==> src/rtl/sevenseg_wb_regs_if.sv <==
// sevenseg_wb_regs_if: Wishbone classic slave bundle for the seven-segment register block.
interface sevenseg_wb_regs_if;
    logic        wbs_stb_i;
    logic        wbs_cyc_i;
    logic        wbs_we_i;
    logic [3:0]  wbs_sel_i;
    logic [31:0] wbs_dat_i;
    logic [31:0] wbs_adr_i;
    logic        wbs_ack_o;
    logic [31:0] wbs_dat_o;
    modport master (
        output wbs_stb_i, wbs_cyc_i, wbs_we_i, wbs_sel_i, wbs_dat_i, wbs_adr_i,
        input  wbs_ack_o, wbs_dat_o
    );
    modport slave (
        input  wbs_stb_i, wbs_cyc_i, wbs_we_i, wbs_sel_i, wbs_dat_i, wbs_adr_i,
        output wbs_ack_o, wbs_dat_o
    );
endinterface

==> src/rtl/sevenseg_wb_regs.sv <==
// sevenseg_wb_regs: Wishbone register block driving a multiplexed hex seven-segment display.
module sevenseg_wb_regs #(
    parameter logic [31:0] BASE_ADDR   = 32'h3000_0000,
    parameter int          NUM_DIGITS  = 4,
    parameter logic [15:0] DEFAULT_DIV = 16'd999
) (
    input  logic                  wb_clk_i,
    input  logic                  wb_rst_ni,
    sevenseg_wb_regs_if.slave     wb,
    output logic [7:0]            seg_o,
    output logic [NUM_DIGITS-1:0] an_o
);
    localparam logic [31:0] CTRL_MASK = 32'h3 | (32'((64'd1 << NUM_DIGITS) - 64'd1) << 8);
    localparam logic [31:0] DIG_MASK  = 32'((64'd1 << (4 * NUM_DIGITS)) - 64'd1);
    localparam logic [2:0]  LAST      = 3'(NUM_DIGITS - 1);
    localparam logic [6:0]  HEX7 [16] = '{7'h3F, 7'h06, 7'h5B, 7'h4F, 7'h66, 7'h6D, 7'h7D, 7'h07,
                                          7'h7F, 7'h6F, 7'h77, 7'h7C, 7'h39, 7'h5E, 7'h79, 7'h71};
    logic [31:0] ctrl, digits, rdata, wmask, ctrl_new, dig_new;
    logic [15:0] div, cnt;
    logic [2:0]  idx;
    logic        flag, hit, xfer, wr, wr_ctrl, wr_dig, wr_div, tick, blank_out;
    logic [7:0]  onehot, dp;
    logic [3:0]  nib;
    always_comb begin
        hit       = wb.wbs_cyc_i & wb.wbs_stb_i & (wb.wbs_adr_i[31:4] == BASE_ADDR[31:4]);
        xfer      = hit & ~wb.wbs_ack_o;
        wr        = xfer & wb.wbs_we_i;
        wr_ctrl   = wr & (wb.wbs_adr_i[3:2] == 2'd0);
        wr_dig    = wr & (wb.wbs_adr_i[3:2] == 2'd1);
        wr_div    = wr & (wb.wbs_adr_i[3:2] == 2'd2);
        wmask     = {{8{wb.wbs_sel_i[3]}}, {8{wb.wbs_sel_i[2]}}, {8{wb.wbs_sel_i[1]}}, {8{wb.wbs_sel_i[0]}}};
        ctrl_new  = ((ctrl & ~wmask) | (wb.wbs_dat_i & wmask)) & CTRL_MASK;
        dig_new   = ((digits & ~wmask) | (wb.wbs_dat_i & wmask)) & DIG_MASK;
        rdata     = wb.wbs_adr_i[3:2] == 2'd0 ? ctrl :
                    wb.wbs_adr_i[3:2] == 2'd1 ? digits :
                    wb.wbs_adr_i[3:2] == 2'd2 ? {16'd0, div} : {cnt, 13'd0, idx};
        tick      = ctrl[0] & (cnt == div);
        blank_out = ~ctrl[0] | ctrl[1] | flag;
        onehot    = 8'd1 << idx;
        dp        = ctrl[15:8];
        nib       = digits[{idx, 2'b00} +: 4];
    end
    always_ff @(posedge wb_clk_i) begin
        if (!wb_rst_ni) begin
            ctrl          <= '0;
            digits        <= '0;
            div           <= DEFAULT_DIV;
            cnt           <= '0;
            idx           <= '0;
            flag          <= 1'b0;
            wb.wbs_ack_o  <= 1'b0;
            wb.wbs_dat_o  <= '0;
            seg_o         <= '0;
            an_o          <= '1;
        end else begin
            wb.wbs_ack_o <= xfer;
            wb.wbs_dat_o <= xfer ? rdata : '0;
            if (wr_ctrl) ctrl <= ctrl_new;
            if (wr_dig) digits <= dig_new;
            if (wr_div) div <= (div & ~wmask[15:0]) | (wb.wbs_dat_i[15:0] & wmask[15:0]);
            // A divider write restarts the digit period without moving the index
            cnt  <= (wr_div | tick) ? 16'd0 : ctrl[0] ? cnt + 16'd1 : cnt;
            flag <= tick & ~wr_div;
            if (tick & ~wr_div) idx <= idx == LAST ? 3'd0 : idx + 3'd1;
            an_o  <= blank_out ? '1 : ~onehot[NUM_DIGITS-1:0];
            seg_o <= blank_out ? 8'd0 : {dp[idx], HEX7[nib]};
        end
    end
endmodule

==> src/flat_wrapper.sv <==
// flat-port wrapper written by rule: the top's interface ports become plain ports
module sevenseg_wb_regs_flat 
#(
    parameter logic [31:0] BASE_ADDR   = 32'h3000_0000,
    parameter int          NUM_DIGITS  = 4,
    parameter logic [15:0] DEFAULT_DIV = 16'd999
)
  (wb_clk_i, wb_rst_ni, seg_o, an_o, wb_wbs_stb_i, wb_wbs_cyc_i, wb_wbs_we_i, wb_wbs_sel_i, wb_wbs_dat_i, wb_wbs_adr_i, wb_wbs_ack_o, wb_wbs_dat_o);
  sevenseg_wb_regs_if wb_i ();
  input  logic wb_clk_i;
  input  logic wb_rst_ni;
  output logic [7:0] seg_o;
  output logic [NUM_DIGITS-1:0] an_o;
  input wire logic [$bits(wb_i.wbs_stb_i)-1:0] wb_wbs_stb_i;
  input wire logic [$bits(wb_i.wbs_cyc_i)-1:0] wb_wbs_cyc_i;
  input wire logic [$bits(wb_i.wbs_we_i)-1:0] wb_wbs_we_i;
  input wire logic [$bits(wb_i.wbs_sel_i)-1:0] wb_wbs_sel_i;
  input wire logic [$bits(wb_i.wbs_dat_i)-1:0] wb_wbs_dat_i;
  input wire logic [$bits(wb_i.wbs_adr_i)-1:0] wb_wbs_adr_i;
  output wire logic [$bits(wb_i.wbs_ack_o)-1:0] wb_wbs_ack_o;
  output wire logic [$bits(wb_i.wbs_dat_o)-1:0] wb_wbs_dat_o;
  assign wb_i.wbs_stb_i = wb_wbs_stb_i;
  assign wb_i.wbs_cyc_i = wb_wbs_cyc_i;
  assign wb_i.wbs_we_i = wb_wbs_we_i;
  assign wb_i.wbs_sel_i = wb_wbs_sel_i;
  assign wb_i.wbs_dat_i = wb_wbs_dat_i;
  assign wb_i.wbs_adr_i = wb_wbs_adr_i;
  assign wb_wbs_ack_o = wb_i.wbs_ack_o;
  assign wb_wbs_dat_o = wb_i.wbs_dat_o;
  sevenseg_wb_regs #(.BASE_ADDR(BASE_ADDR), .NUM_DIGITS(NUM_DIGITS), .DEFAULT_DIV(DEFAULT_DIV)) u_core (.wb_clk_i(wb_clk_i), .wb_rst_ni(wb_rst_ni), .wb(wb_i), .seg_o(seg_o), .an_o(an_o));
endmodule
==> config.mk <==
export PLATFORM = asap7
export DESIGN_NAME = sevenseg_wb_regs_flat
export DESIGN_NICKNAME = d
export VERILOG_FILES = /design/src/rtl/sevenseg_wb_regs_if.sv /design/src/rtl/sevenseg_wb_regs.sv /design/src/flat_wrapper.sv
export SDC_FILE = /design/constraint.sdc
export NUM_CORES = 1
export LEC_CHECK = 0
export BUFFER_PORTS_ARGS = -buffer_cell BUFx3_ASAP7_75t_R
export CAP_MARGIN = 25
export CORE_ASPECT_RATIO = 0.7
export CORE_MARGIN = 1
export CORE_UTILIZATION = 27
export CORNER = TC
export CTS_CLUSTER_DIAMETER = 20
export DETAILED_ROUTE_END_ITERATION = 6
export PLACE_DENSITY_LB_ADDON = 0.12
export SLEW_MARGIN = 20
export SYNTH_ARGS = -nofsm -noshare
export SYNTH_HDL_FRONTEND = slang
export SYNTH_SLANG_ARGS = --single-unit
==> constraint.sdc <==
# times in ps, capacitances in fF
create_clock -name wb_clk_i -period 360 [get_ports wb_clk_i]
set_clock_uncertainty 10 [all_clocks]
set_input_delay 54 -clock wb_clk_i [delete_from_list [all_inputs] [get_ports wb_clk_i]]
set_output_delay 54 -clock wb_clk_i [all_outputs]
set_load 1 [all_outputs]
* Word level (Yosys, flattened, before mapping) *
Memory sizes are Yosys's and may differ from the RTL's. A register that Yosys moved wholly into a read port is not among the register bits.
Cells that the tools add are included.
W data, S select, Z words.

word-level totals
  bits in registers = 103
  memory bits (read-only) = 112
  input port bits = 73
  word-level logic and storage cells = 67
  memories kept = 1

operators by class
  add/subtract/negate cells = 2
  magnitude comparators = 2
  eq/ne operators = 5
  shifts and indexed selects = 2
  multiplexer cells = 8
  bitwise logic cells = 29
  reduce and logical (&&, ||, !) cells = 6

memory list
  name              depth  bits a word  rd ports  clocked after memory_dff  write ports  line                    text
  (name not given)  16     7            1         1                         0            sevenseg_wb_regs.sv:66  seg_o <= blank_out ? 8'd0 : {dp[idx], HEX7[nib]};

operator list
  kind                     count
  $and A16 B16 Y16         4
  $mux W16                 2
  $not A16 Y16             2
  $or A16 B16 Y16          2
  $shiftx A32 B6 Y4        1
  $eq A28 B26 Y1 const B   1
  $add A16 B1 Y16 const B  1
  $eq A16 B16 Y1           1
  $mux W7                  2
  $and A12 B12 Y12         1
  $mux W12                 1
  $or A12 B12 Y12          1
  $and A1 B1 Y1            9
  $reduce_or A2 Y1         3
  $ge A5 B5 Y1 const B     1
  $not A1 Y1               5
  $not A4 Y5               1
  $lt A3 B4 Y1 const B     1
  $not A4 Y4               1
  $reduce_or A4 Y1         1
  $shl A1 B3 Y4 const A    1
  $add A3 B1 Y3 const B    1
  $bmux W1 S3              1
  $eq A3 B2 Y1 const B     1
  7 further kinds          9

* Logic depth before layout (Yosys ltp) *
Gate-level depths: netlist of the first run.

  word-level depth = 7
  mapped depth = 8
  gate-level depth less buffers = 6

* Worst setup path after synthesis of the first run *
Ideal clock, no wire load.

  path type = reg-to-reg
  start point = register u_core.cnt[0]
  end point = register u_core.cnt[15]
  arrival time = 329.2 ps
  data required time = 335.9 ps
  setup slack = 6.7 ps
  stages on the path, launching flop included = 8
  path buffers = 1
  clock period less this slack = 353.3 ps
  path through = DFFHQNx1 > BUFx3 > OR4x1 > OR5x1 > OR4x1 > OR3x1 > XOR2x2 > AND2x4

on the way
  word-level cells in the longest chain between the ends = 4
  elaborated cells on any way between the ends = 5
  classes of those cells = 1 x add/sub; 1 x eq/ne; 2 x bitwise; 1 x reduce/logical

RTL lines
  element                                                  line                    text
  start, declared                                          sevenseg_wb_regs.sv:19  logic [15:0] div, cnt;
  start signal, assigned                                   sevenseg_wb_regs.sv:62  cnt <= (wr_div | tick) ? 16'd0 : ctrl[0] ? cnt + 16'd1 : cnt;
  branches (longest 4 deep; another with $add A16 B1 Y16)  --

Parallel ways; which one is timed is not known.
A chain may end at the register's enable or synchronous reset.

* Worst setup path after layout of the first run *
  start point = register u_core.cnt[15]
  end point = register u_core.cnt[0]

on the way
  word-level cells in the longest chain between the ends = 4

RTL lines
  element                     line                    text
  $eq A16 B16 Y1              sevenseg_wb_regs.sv:37  tick = ctrl[0] & (cnt == div);
  $and A1 B1 Y1               sevenseg_wb_regs.sv:37
  $or A1 B1 Y1                sevenseg_wb_regs.sv:62
  $reduce_or A2 Y1 (no line)  --

Every way passes these cells.

==> impl_metrics.tcl, run 1 <==
set metrics [dict create \
    status "finished, final reports clean" \
    worst_pin_slew_ps 80.15 \
    num_antenna_cells 0 \
    first_pass_iters 4 \
    power_density_mw_per_mm2 7500 \
    mostFrequentLayoutCell "BUFx3" \
    htreeDepth 3 \
    hold_violations 0 \
    netlist_top_cells_area "DFFHQNx1 (44%), NAND2x1 (9.1%), OA211x2 (8.3%)" \
    design.core.area_sq_um 252.2 \
    worstPathMaxFanout 16 \
    cts_tree "done" \
    cts_buffers 9 \
    avgViaCountPerCell 6.561 \
    nFillCells 1196 \
    pwr-share-clk_pct 42.5 \
    syn_nets 602 \
    relSlewSlack_pct 74.95 \
    postCtsSetupBuffers 0 \
    intPower_mw 0.4981 \
    clkTransAtPathRegs_ps 35 \
    routedWlPerCell_um 2.173 \
    worstPathRequired_ps 416 \
    period_share_pct 96.91 \
    layout_common_cells "BUFx3 (129), DFFHQNx1 (103), INVx1 (74)" \
    die_area_sq_um 324.3 \
    cellLeakagePower_nw 89.96 \
    dieHeight_um 15.37 \
    worstSetupStartpointType "flop" \
    crit_chain "XOR2x2 > OR4x1 > OR5x1 > OR4x2 > OA211x2 > AND2x4" \
    hold_class "input port to flop" \
    grt_first_pass_wirelength_mm 2.509 \
    yosys_most_used_dff "DFFHQNx1" \
    whs_ps 4.651 \
    grt_overflow 0 \
    gp_routability_congestion 0.5407 \
    die_w_um 21.10 \
    min_period_ps 348.9 \
    syn_inst 529 \
    ys_types 32 \
    synthArstFlopShare_pct 0 \
    rr_startpoint "u_core.cnt[15]$_SDFFE_PP0P_" \
    slowest_stage "DFFHQNx1" \
    clock.fmax_mhz 2866 \
    antenna_left 0 \
    drc 0 \
    drt_iter0_drc 133 \
    syn_area_sq_um 68.96 \
    nNetsFinal 728 \
    syn_avg_cell_area_sq_um 0.1304 \
    setup_violations 0 \
    combinationalPowerShare_pct 5.0 \
    clk_latency_ps 70 \
    maxCapViolCount 0 \
    ys_seq_area_share_pct 43.55 \
    crit_path_start "u_core.cnt[15]$_SDFFE_PP0P_" \
    rsz0062_at_grt "false" \
    cpLargestDelayFamily "simple AND/OR/NAND/NOR gates" \
    syn_to_final_growth_pct 23.68 \
    finalMaxSlewViolations 0 \
    io_buffers 97 \
    critPathBufInv 0 \
    wirelength_mm 1.647 \
    grt_usage_pct 6.256 \
    cts_buffer_depth 2 \
    seqPwrFrac_pct 52.4 \
    synth_area_leader_cell "DFFHQNx1" \
    ys_warn_count 1 \
    cts_sinks 103 \
    routed-via-count 4973 \
    dp_hpwl_mm 1.304 \
    placementRows 49 \
    cts_root_buf "BUFx4" \
    finish.utilization_pct 33.82 \
    cp-end-kind "flop" \
    slowest_delay_ps 70 \
    p_sw_share_pct 22.12 \
    crit_type "flop to flop" \
    hold_start "wb_wbs_dat_i[2]" \
    drive_gt1_share_pct 41.97 \
    grt_pass1_vias 4734 \
    p_sw_mw 0.1415 \
    ys_ff_latch 103 \
    ir_drop_uv 2921 \
    grt_max_degree 27 \
    start_util_pct 27.35 \
    crit_arrival_ps 405 \
    synth_top_area_share_pct 43.55 \
    ios 118 \
]
worst register-to-register path, delay by kind of cell, from the launching register on:
| family | cells | stage delay, ps |
|---|---|---|
| flops | 1 | 70 |
| simple gates | 4 | 168 |
| compound gates | 1 | 64 |
| xor+xnor | 1 | 34 |
layer usage:
layer	vias up	wire, um	GRT usage, %
M6	0	0	0
M3	224	654	10.10
M2	2654	821	16.54
M7	-	0	0
M1	2018	-	-
M5	0	78	2.270
M4	77	92	1.871
power groups by stage:
| stage | Combinational, mW | Clock (mW) | Sequential, mW |
|---|---|---|---|
| 2_1_floorplan | 0.0128 | 0 | 0.351 |
| 3_3_place_gp | 0.0299 | 0 | 0.351 |
| 3_5_place_dp | 0.0301 | 0 | 0.351 |
| 4_1_cts | 0.0308 | 0.277 | 0.335 |
| 5_1_grt | 0.0340 | 0.286 | 0.335 |
| 6_report | 0.0321 | 0.272 | 0.335 |
repair_timing:
action	in CTS	in global routing
hold endpoints to repair	7	13
resized for setup	0	0
hold buffers	4	9
cell families after synthesis:
logic type	synth area share, %
AO/OA/AOI/OAI	17.72
XOR/XNOR	3.256
adder cells (fa/ha/maj)	0.1903
buffers and inverters	8.605
flip-flops	43.55
AND/OR/NAND/NOR	26.68
registers in the layout, indices dropped and copies added, names as in the netlist:
| name | cells |
|---|---|
| u_core.flag | 1 |
| u_core.cnt | 16 |
| u_core.div | 16 |
| u_core.wb.wbs_dat_o | 32 |
| u_core.seg_o | 8 |
| u_core.digits | 16 |
| u_core.ctrl | 6 |
| u_core.wb.wbs_ack_o | 1 |
| u_core.idx | 3 |
| u_core.an_o | 4 |
final timing paths:
path                                   endpoint  slack [ps]  cells past startpoint
hold / removal    u_core.digits[2]$_SDFFE_PN0P_           5                      2
setup reg to reg     u_core.cnt[0]$_SDFFE_PP0P_          11                      6
setup / recovery     u_core.cnt[0]$_SDFFE_PP0P_          11                      6
hold reg to reg     u_core.ctrl[1]$_SDFFE_PN0P_          53                      1
cells in the mapped netlist, types with 4 or more instances:
library cell / count
AND2x2: 17
AND3x1: 17
AND3x2: 7
AO21x1: 16
BUFx2: 21
BUFx3: 9
DFFHQNx1: 103
INVx1: 74
NAND2x1: 72
NOR2x1: 24
OA211x2: 49
OA21x2: 10
OAI21x1: 5
OAI22x1: 14
OR2x2: 11
OR3x1: 22
OR4x1: 19
OR5x1: 4
XOR2x2: 11
stage by stage:
stage,cell area (sq um),setup TNS [ps],total power [mW],std cells,setup WS (ps)
global route,85.29,0,0.6558,758,0.6358
CTS,84.64,0,0.6434,749,12.34
floorplan,68.96,0,0.3635,529,6.654
detailed placement,81.14,-23.02,0.3808,729,-4.884
global placement,81.14,-11.67,0.3807,729,-3.481
finish,85.29,0,0.6397,758,11.14
area by class of cell:
| cell class | instances | area (sq um) | share of cell area (%) |
|---|---|---|---|
| Inverter | 74 | 3.237 | 3.795 |
| Clock inverter | 3 | 0.7727 | 0.9060 |
| Sequential cell | 103 | 30.03 | 35.21 |
| Clock buffer | 13 | 2.435 | 2.855 |
| Tap cell | 98 | 2.858 | 3.350 |
| Timing Repair Buffer | 147 | 12.96 | 15.20 |
| Multi-Input combinational cell | 320 | 32.99 | 38.68 |
No activity file was read; power rests on OpenSTA's default activity.
==> run 2, diff against run 1 <==
--- a/config.mk
+++ b/config.mk
@@ -7,14 +7,12 @@
 export LEC_CHECK = 0
 export BUFFER_PORTS_ARGS = -buffer_cell BUFx3_ASAP7_75t_R
 export CAP_MARGIN = 25
-export CORE_ASPECT_RATIO = 0.7
+export CORE_ASPECT_RATIO = 0.5
 export CORE_MARGIN = 1
 export CORE_UTILIZATION = 27
 export CORNER = TC
-export CTS_CLUSTER_DIAMETER = 20
 export DETAILED_ROUTE_END_ITERATION = 6
 export PLACE_DENSITY_LB_ADDON = 0.12
-export SLEW_MARGIN = 20
 export SYNTH_ARGS = -nofsm -noshare
 export SYNTH_HDL_FRONTEND = slang
 export SYNTH_SLANG_ARGS = --single-unit
==> run 2 against run 1 <==
Compared with the run above: via count about the same; clock power down 3%; worst setup slack better by 3.3 ps; first-iteration DRC count down 35%; sequential power about the same; flip-flop and latch count unchanged; clock-buffer cell count up 1; design area down 1.9%; utilization down 0.33 points; fmax up 0.96%; non-clock buffer count down 11.
==> impl_metrics.tcl, run 2 (synthesis gave the netlist of run 1 again) <==
set metrics [dict create \
    cts_tree "done" \
    cp-end-kind "flop" \
    grt_first_pass_wirelength_mm 2.448 \
    design_area_sq_um 83.67 \
    ir_drop_uv 2448 \
    cts_resized 0 \
    multi_input_area_sq_um 33.11 \
    htreeDepth 3 \
    drt_iter0_drc 87 \
    route.m4.wl_um 79 \
    grt_pass1_vias 4691 \
    drive_gt1_share_pct 41.08 \
    worstSetupStartpointType "flop" \
    setup_violations 0 \
    num_antenna_cells 0 \
    top_layer "M5" \
    finalMaxSlewViolations 0 \
    worstPathRequired_ps 404 \
    power_density_mw_per_mm2 7546 \
    crit_path_start "u_core.cnt[2]$_SDFFE_PP0P_" \
    placed_area_sq_um 80.79 \
    nNetsFinal 718 \
    clk_latency_ps 58 \
    dieHeight_um 13.30 \
    min_period_ps 345.5 \
    die_area_sq_um 327.2 \
    ctsHoldBuffers 0 \
    endpoint "u_core.cnt[15]$_SDFFE_PP0P_" \
    cts_buffers 9 \
    r2r_slack_ps 14 \
    drc 0 \
    placementRows 41 \
    die_w_um 24.60 \
    regArea_sq_um 30.03 \
    largest_reg_flops 32 \
    crit_arrival_ps 389 \
    dp_hpwl_mm 1.255 \
    gp_routability_congestion 0.5339 \
    hold_class "input port to flop" \
    design.core.area_sq_um 249.9 \
    clock.fmax_mhz 2894 \
    routed-wl-m3_um 709 \
    rr_worst_depth 6 \
    cts_root_buf "BUFx8" \
    avgViaCountPerCell 6.792 \
    routed-via-count 4972 \
    rr_startpoint "u_core.cnt[2]$_SDFFE_PP0P_" \
    nFillCells 1176 \
    final-instance-count-excl-fill 732 \
    hold_violations 0 \
    grt_usage_pct 6.077 \
    relSlewSlack_pct 74.70 \
    maxCapViolCount 0 \
    r2r-end "u_core.cnt[15]$_SDFFE_PP0P_" \
    period_share_pct 95.99 \
    cts_sinks 103 \
    fin_ws_ps 14.45 \
    top_register "u_core.wb.wbs_dat_o" \
    io_buffers 97 \
    clkTransAtPathRegs_ps 19 \
    layout_common_cells "BUFx3 (132), DFFHQNx1 (103), INVx1 (74)" \
    cts_buffer_depth 2 \
    status "finished, final reports clean" \
    first_pass_iters 3 \
    worst_pin_slew_ps 80.97 \
    mostFrequentLayoutCell "BUFx3" \
    dp_cells 715 \
    syn_to_final_growth_pct 21.33 \
    crit_type "flop to flop" \
    wirelength_mm 1.642 \
    postCtsSetupBuffers 0 \
    grt_max_degree 27 \
    rsz0062_at_grt "false" \
    grt_overflow 0 \
    dp_slack_ps -3.178 \
    ios 118 \
    wl_m2_um 747 \
    start_util_pct 27.60 \
    worstPathMaxFanout 8 \
    routedWlPerCell_um 2.243 \
    cellLeakagePower_nw 89.27 \
    antenna_left 0 \
]
## run 2: cell count changes in the layout (fill, tap and decap cells not counted), sizes merged
cell	before	now
CKINVDC	2	0
INV	75	76
OA211	49	50
BUF	160	150
## run 2: area by class of cell
type	instances	share of cell area (%)
inverter	74	3.868
multi-input combinational	321	39.57
sequential	103	35.89
clock inverter	2	0.2439
clock buffer	14	3.067
timing repair buffer	136	14.50
tap	82	2.858
## run 2: layer usage
| metal | GRT usage, % | vias up |
|---|---|---|
| M1 | - | 2001 |
| M2 | 14.27 | 2681 |
| M3 | 10.94 | 195 |
| M4 | 1.992 | 95 |
| M5 | 2.796 | 0 |
| M6 | 0 | 0 |
| M7 | 0 | - |
## run 2: stage by stage
stage	utilization [%]	TNS, ps	hold WS (ps)	power, mW
finish	33.49	0	11.50	0.6314
global route	33.49	0	8.108	0.6485
CTS	33.44	0	9.337	0.6374
detailed placement	32.33	-10.28	52.27	0.3803
global placement	32.33	-2.114	53.19	0.3803
floorplan	-	0	49.72	0.3635
## run 2: worst min-delay path by stage
stage / from / to / slack, ps / cells past startpoint
2_1_floorplan: u_core.ctrl[1]$_SDFFE_PN0P_ / u_core.ctrl[1]$_SDFFE_PN0P_ / 50 / 1
3_3_place_gp: u_core.ctrl[1]$_SDFFE_PN0P_ / u_core.ctrl[1]$_SDFFE_PN0P_ / 53 / 1
3_5_place_dp: u_core.ctrl[1]$_SDFFE_PN0P_ / u_core.ctrl[1]$_SDFFE_PN0P_ / 52 / 1
4_1_cts: wb_wbs_dat_i[1] / u_core.ctrl[1]$_SDFFE_PN0P_ / 9 / 3
5_1_grt: wb_wbs_dat_i[1] / u_core.ctrl[1]$_SDFFE_PN0P_ / 8 / 3
6_report: wb_wbs_dat_i[1] / u_core.ctrl[1]$_SDFFE_PN0P_ / 11 / 3
## run 2: worst max-delay path, cell delays in order (launching register included)
cell and delay [ps]:
DFFHQNx1 68, XOR2x2 38, OR4x1 39, OR5x1 48
OR4x2 47, OA211x2 57, AND2x4 30
## run 2: power breakdown
group | switching, mW | internal, mW | total [mW] | leakage [nW]
combinational | 0.0147 | 0.0151 | 0.0298 | 63.0
clock | 0.119 | 0.145 | 0.264 | 3.87
sequential | 0.0000000000272 | 0.337 | 0.337 | 22.4
==> run 3, diff against run 2 <==
--- a/config.mk
+++ b/config.mk
@@ -6,10 +6,10 @@
 export NUM_CORES = 1
 export LEC_CHECK = 0
 export BUFFER_PORTS_ARGS = -buffer_cell BUFx3_ASAP7_75t_R
-export CAP_MARGIN = 25
+export CAP_MARGIN = 10
 export CORE_ASPECT_RATIO = 0.5
 export CORE_MARGIN = 1
-export CORE_UTILIZATION = 27
+export CORE_UTILIZATION = 50
 export CORNER = TC
 export DETAILED_ROUTE_END_ITERATION = 6
 export PLACE_DENSITY_LB_ADDON = 0.12
==> run 3 against run 2 <==
Compared with the run above: routed wire length decreased by 18%; worst setup slack got worse by 6.1 ps; largest cell class unchanged; total power down 14%; register-to-register slack got worse by 6 ps; flip-flop and latch count unchanged; utilization grew 27 points; clock power down 31%; sequential power about the same; first-iteration DRC count is 26% lower; clock-buffer cell count is 4 lower.
==> impl_metrics.tcl, run 3 (synthesis gave the netlist of run 1 again) <==
set metrics [dict create \
    status "finished, final reports clean" \
    pwr-share-clk_pct 33.2 \
    wl_m2_um 566 \
    first_pass_iters 3 \
    dieHeight_um 10.30 \
    routed-via-count 4892 \
    die_w_um 18.61 \
    worstPathRequired_ps 417 \
    syn_to_final_growth_pct 18.29 \
    min_period_ps 351.7 \
    seqPwrFrac_pct 61.5 \
    grt_usage_pct 8.671 \
    design.core.area_sq_um 134.3 \
    worst_pin_slew_ps 79.82 \
    finalMaxSlewViolations 0 \
    dp_hpwl_mm 1.062 \
    nFillCells 733 \
    grt_first_pass_wirelength_mm 2.128 \
    combinationalPowerShare_pct 5.3 \
    ios 118 \
    cts_buffer_depth 2 \
    regArea_sq_um 30.03 \
    nNetsFinal 711 \
    top_layer "M5" \
    clk_latency_ps 68 \
    routed-wl-m3_um 572 \
    largest_reg_flops 32 \
    rsz0062_at_grt "false" \
    worstSetupStartpointType "flop" \
    period_share_pct 97.69 \
    layout_common_cells "BUFx3 (126), DFFHQNx1 (103), INVx1 (74)" \
    drive_gt1_share_pct 40.44 \
    multi_input_area_sq_um 32.99 \
    route.m4.wl_um 126 \
    fin_tns_setup_ps 0 \
    clkTransAtPathRegs_ps 33 \
    drt_iter0_drc 64 \
    intPower_mw 0.4094 \
    hold_violations 0 \
    relSlewSlack_pct 75.06 \
    whs_ps 3.558 \
    antenna_left 0 \
    cts_buffers 9 \
    maxCapViolCount 0 \
    num_antenna_cells 0 \
    wirelength_mm 1.343 \
    io_buffers 97 \
    p_sw_share_pct 24.93 \
    dp_slack_ps 0.9719 \
    fin_ws_ps 8.314 \
    grt_overflow 0 \
    hold_class "input port to flop" \
    grt_pass1_vias 4510 \
    cts_tree "done" \
    power_density_mw_per_mm2 6686 \
    cts_sinks 103 \
    routedWlPerCell_um 1.910 \
    setup_violations 0 \
    start_util_pct 51.36 \
    cellLeakagePower_nw 85.73 \
    ir_drop_uv 2769 \
    drc 0 \
    cts_resized 0 \
    cp-end-kind "flop" \
    htreeDepth 3 \
    clock.fmax_mhz 2843 \
    gp_routability_congestion 0.5368 \
    crit_type "flop to flop" \
    worstPathMaxFanout 16 \
    finish.utilization_pct 60.75 \
    avgViaCountPerCell 6.959 \
    die_area_sq_um 191.7 \
    mostFrequentLayoutCell "BUFx3" \
    placementRows 30 \
    top_register "u_core.wb.wbs_dat_o" \
    power.total_mw 0.5454 \
    crit_arrival_ps 409 \
    p_sw_mw 0.1360 \
    cts_root_buf "BUFx4" \
    grt_max_degree 20 \
]
-- run 3: cell types whose count changed in the layout (fill, tap and decap cells not counted), sizes merged --
| cell | change |
|---|---|
| BUF | -10 |
| OA211 | -1 |
| INV | +2 |
| CKINVDC | +2 |
-- run 3: area by class of cell --
| cell class | count | area share [%] |
|---|---|---|
| multi-input cells | 320 | 40.45 |
| flip-flops and latches | 103 | 36.82 |
| repair buffers | 130 | 14.14 |
| inverters | 74 | 3.968 |
| well taps | 60 | 2.145 |
| clock inverters | 6 | 1.269 |
| clock buffers | 10 | 1.215 |
-- run 3: worst paths after layout --
path	start	end	slack, ps	cells after the start
worst min register to register	u_core.cnt[9]$_SDFFE_PP0P_	u_core.wb.wbs_dat_o[25]$_SDFF_PP0_	53	1
worst max register to register	u_core.cnt[2]$_SDFFE_PP0P_	u_core.cnt[15]$_SDFFE_PP0P_	8	6
worst min-delay path	wb_wbs_dat_i[5]	u_core.digits[5]$_SDFFE_PN0P_	4	2
worst max-delay path	u_core.cnt[2]$_SDFFE_PP0P_	u_core.cnt[15]$_SDFFE_PP0P_	8	6
-- run 3: through the flow --
step | instances | instance area (sq um)
6_report | 703 | 81.58
5_1_grt | 703 | 81.58
4_1_cts | 703 | 81.58
3_5_place_dp | 686 | 79.48
3_3_place_gp | 686 | 79.48
2_1_floorplan | 529 | 68.96
-- run 3: power groups by stage --
stage / combinational, mW / clock, mW / sequential [mW]
2_1_floorplan: 0.0128 / 0 / 0.351
5_1_grt: 0.0299 / 0.192 / 0.335
3_5_place_dp: 0.0285 / 0 / 0.351
3_3_place_gp: 0.0284 / 0 / 0.351
6_report: 0.0288 / 0.181 / 0.335
4_1_cts: 0.0287 / 0.184 / 0.336
-- run 3: critical path, cell delays in order (launching register included) --
cell and delay [ps]:
DFFHQNx1 72, XOR2x2 37, OR4x1 39, OR5x1 47, OR4x2 44, OA211x2 63
AND2x4 34
-- run 3: repair_timing --
item,in CTS,in global routing
hold buffers,1,0
endpoints found under the setup margin,0,0
hold endpoints to repair,1,0
setup buffers,0,0
-- run 3: per-layer routing --
layer,up-vias,global-route usage [%]
M1,1984,-
M2,2549,21.37
M3,277,15.08
M4,82,2.870
M5,0,3.383
M6,0,0
M7,-,0
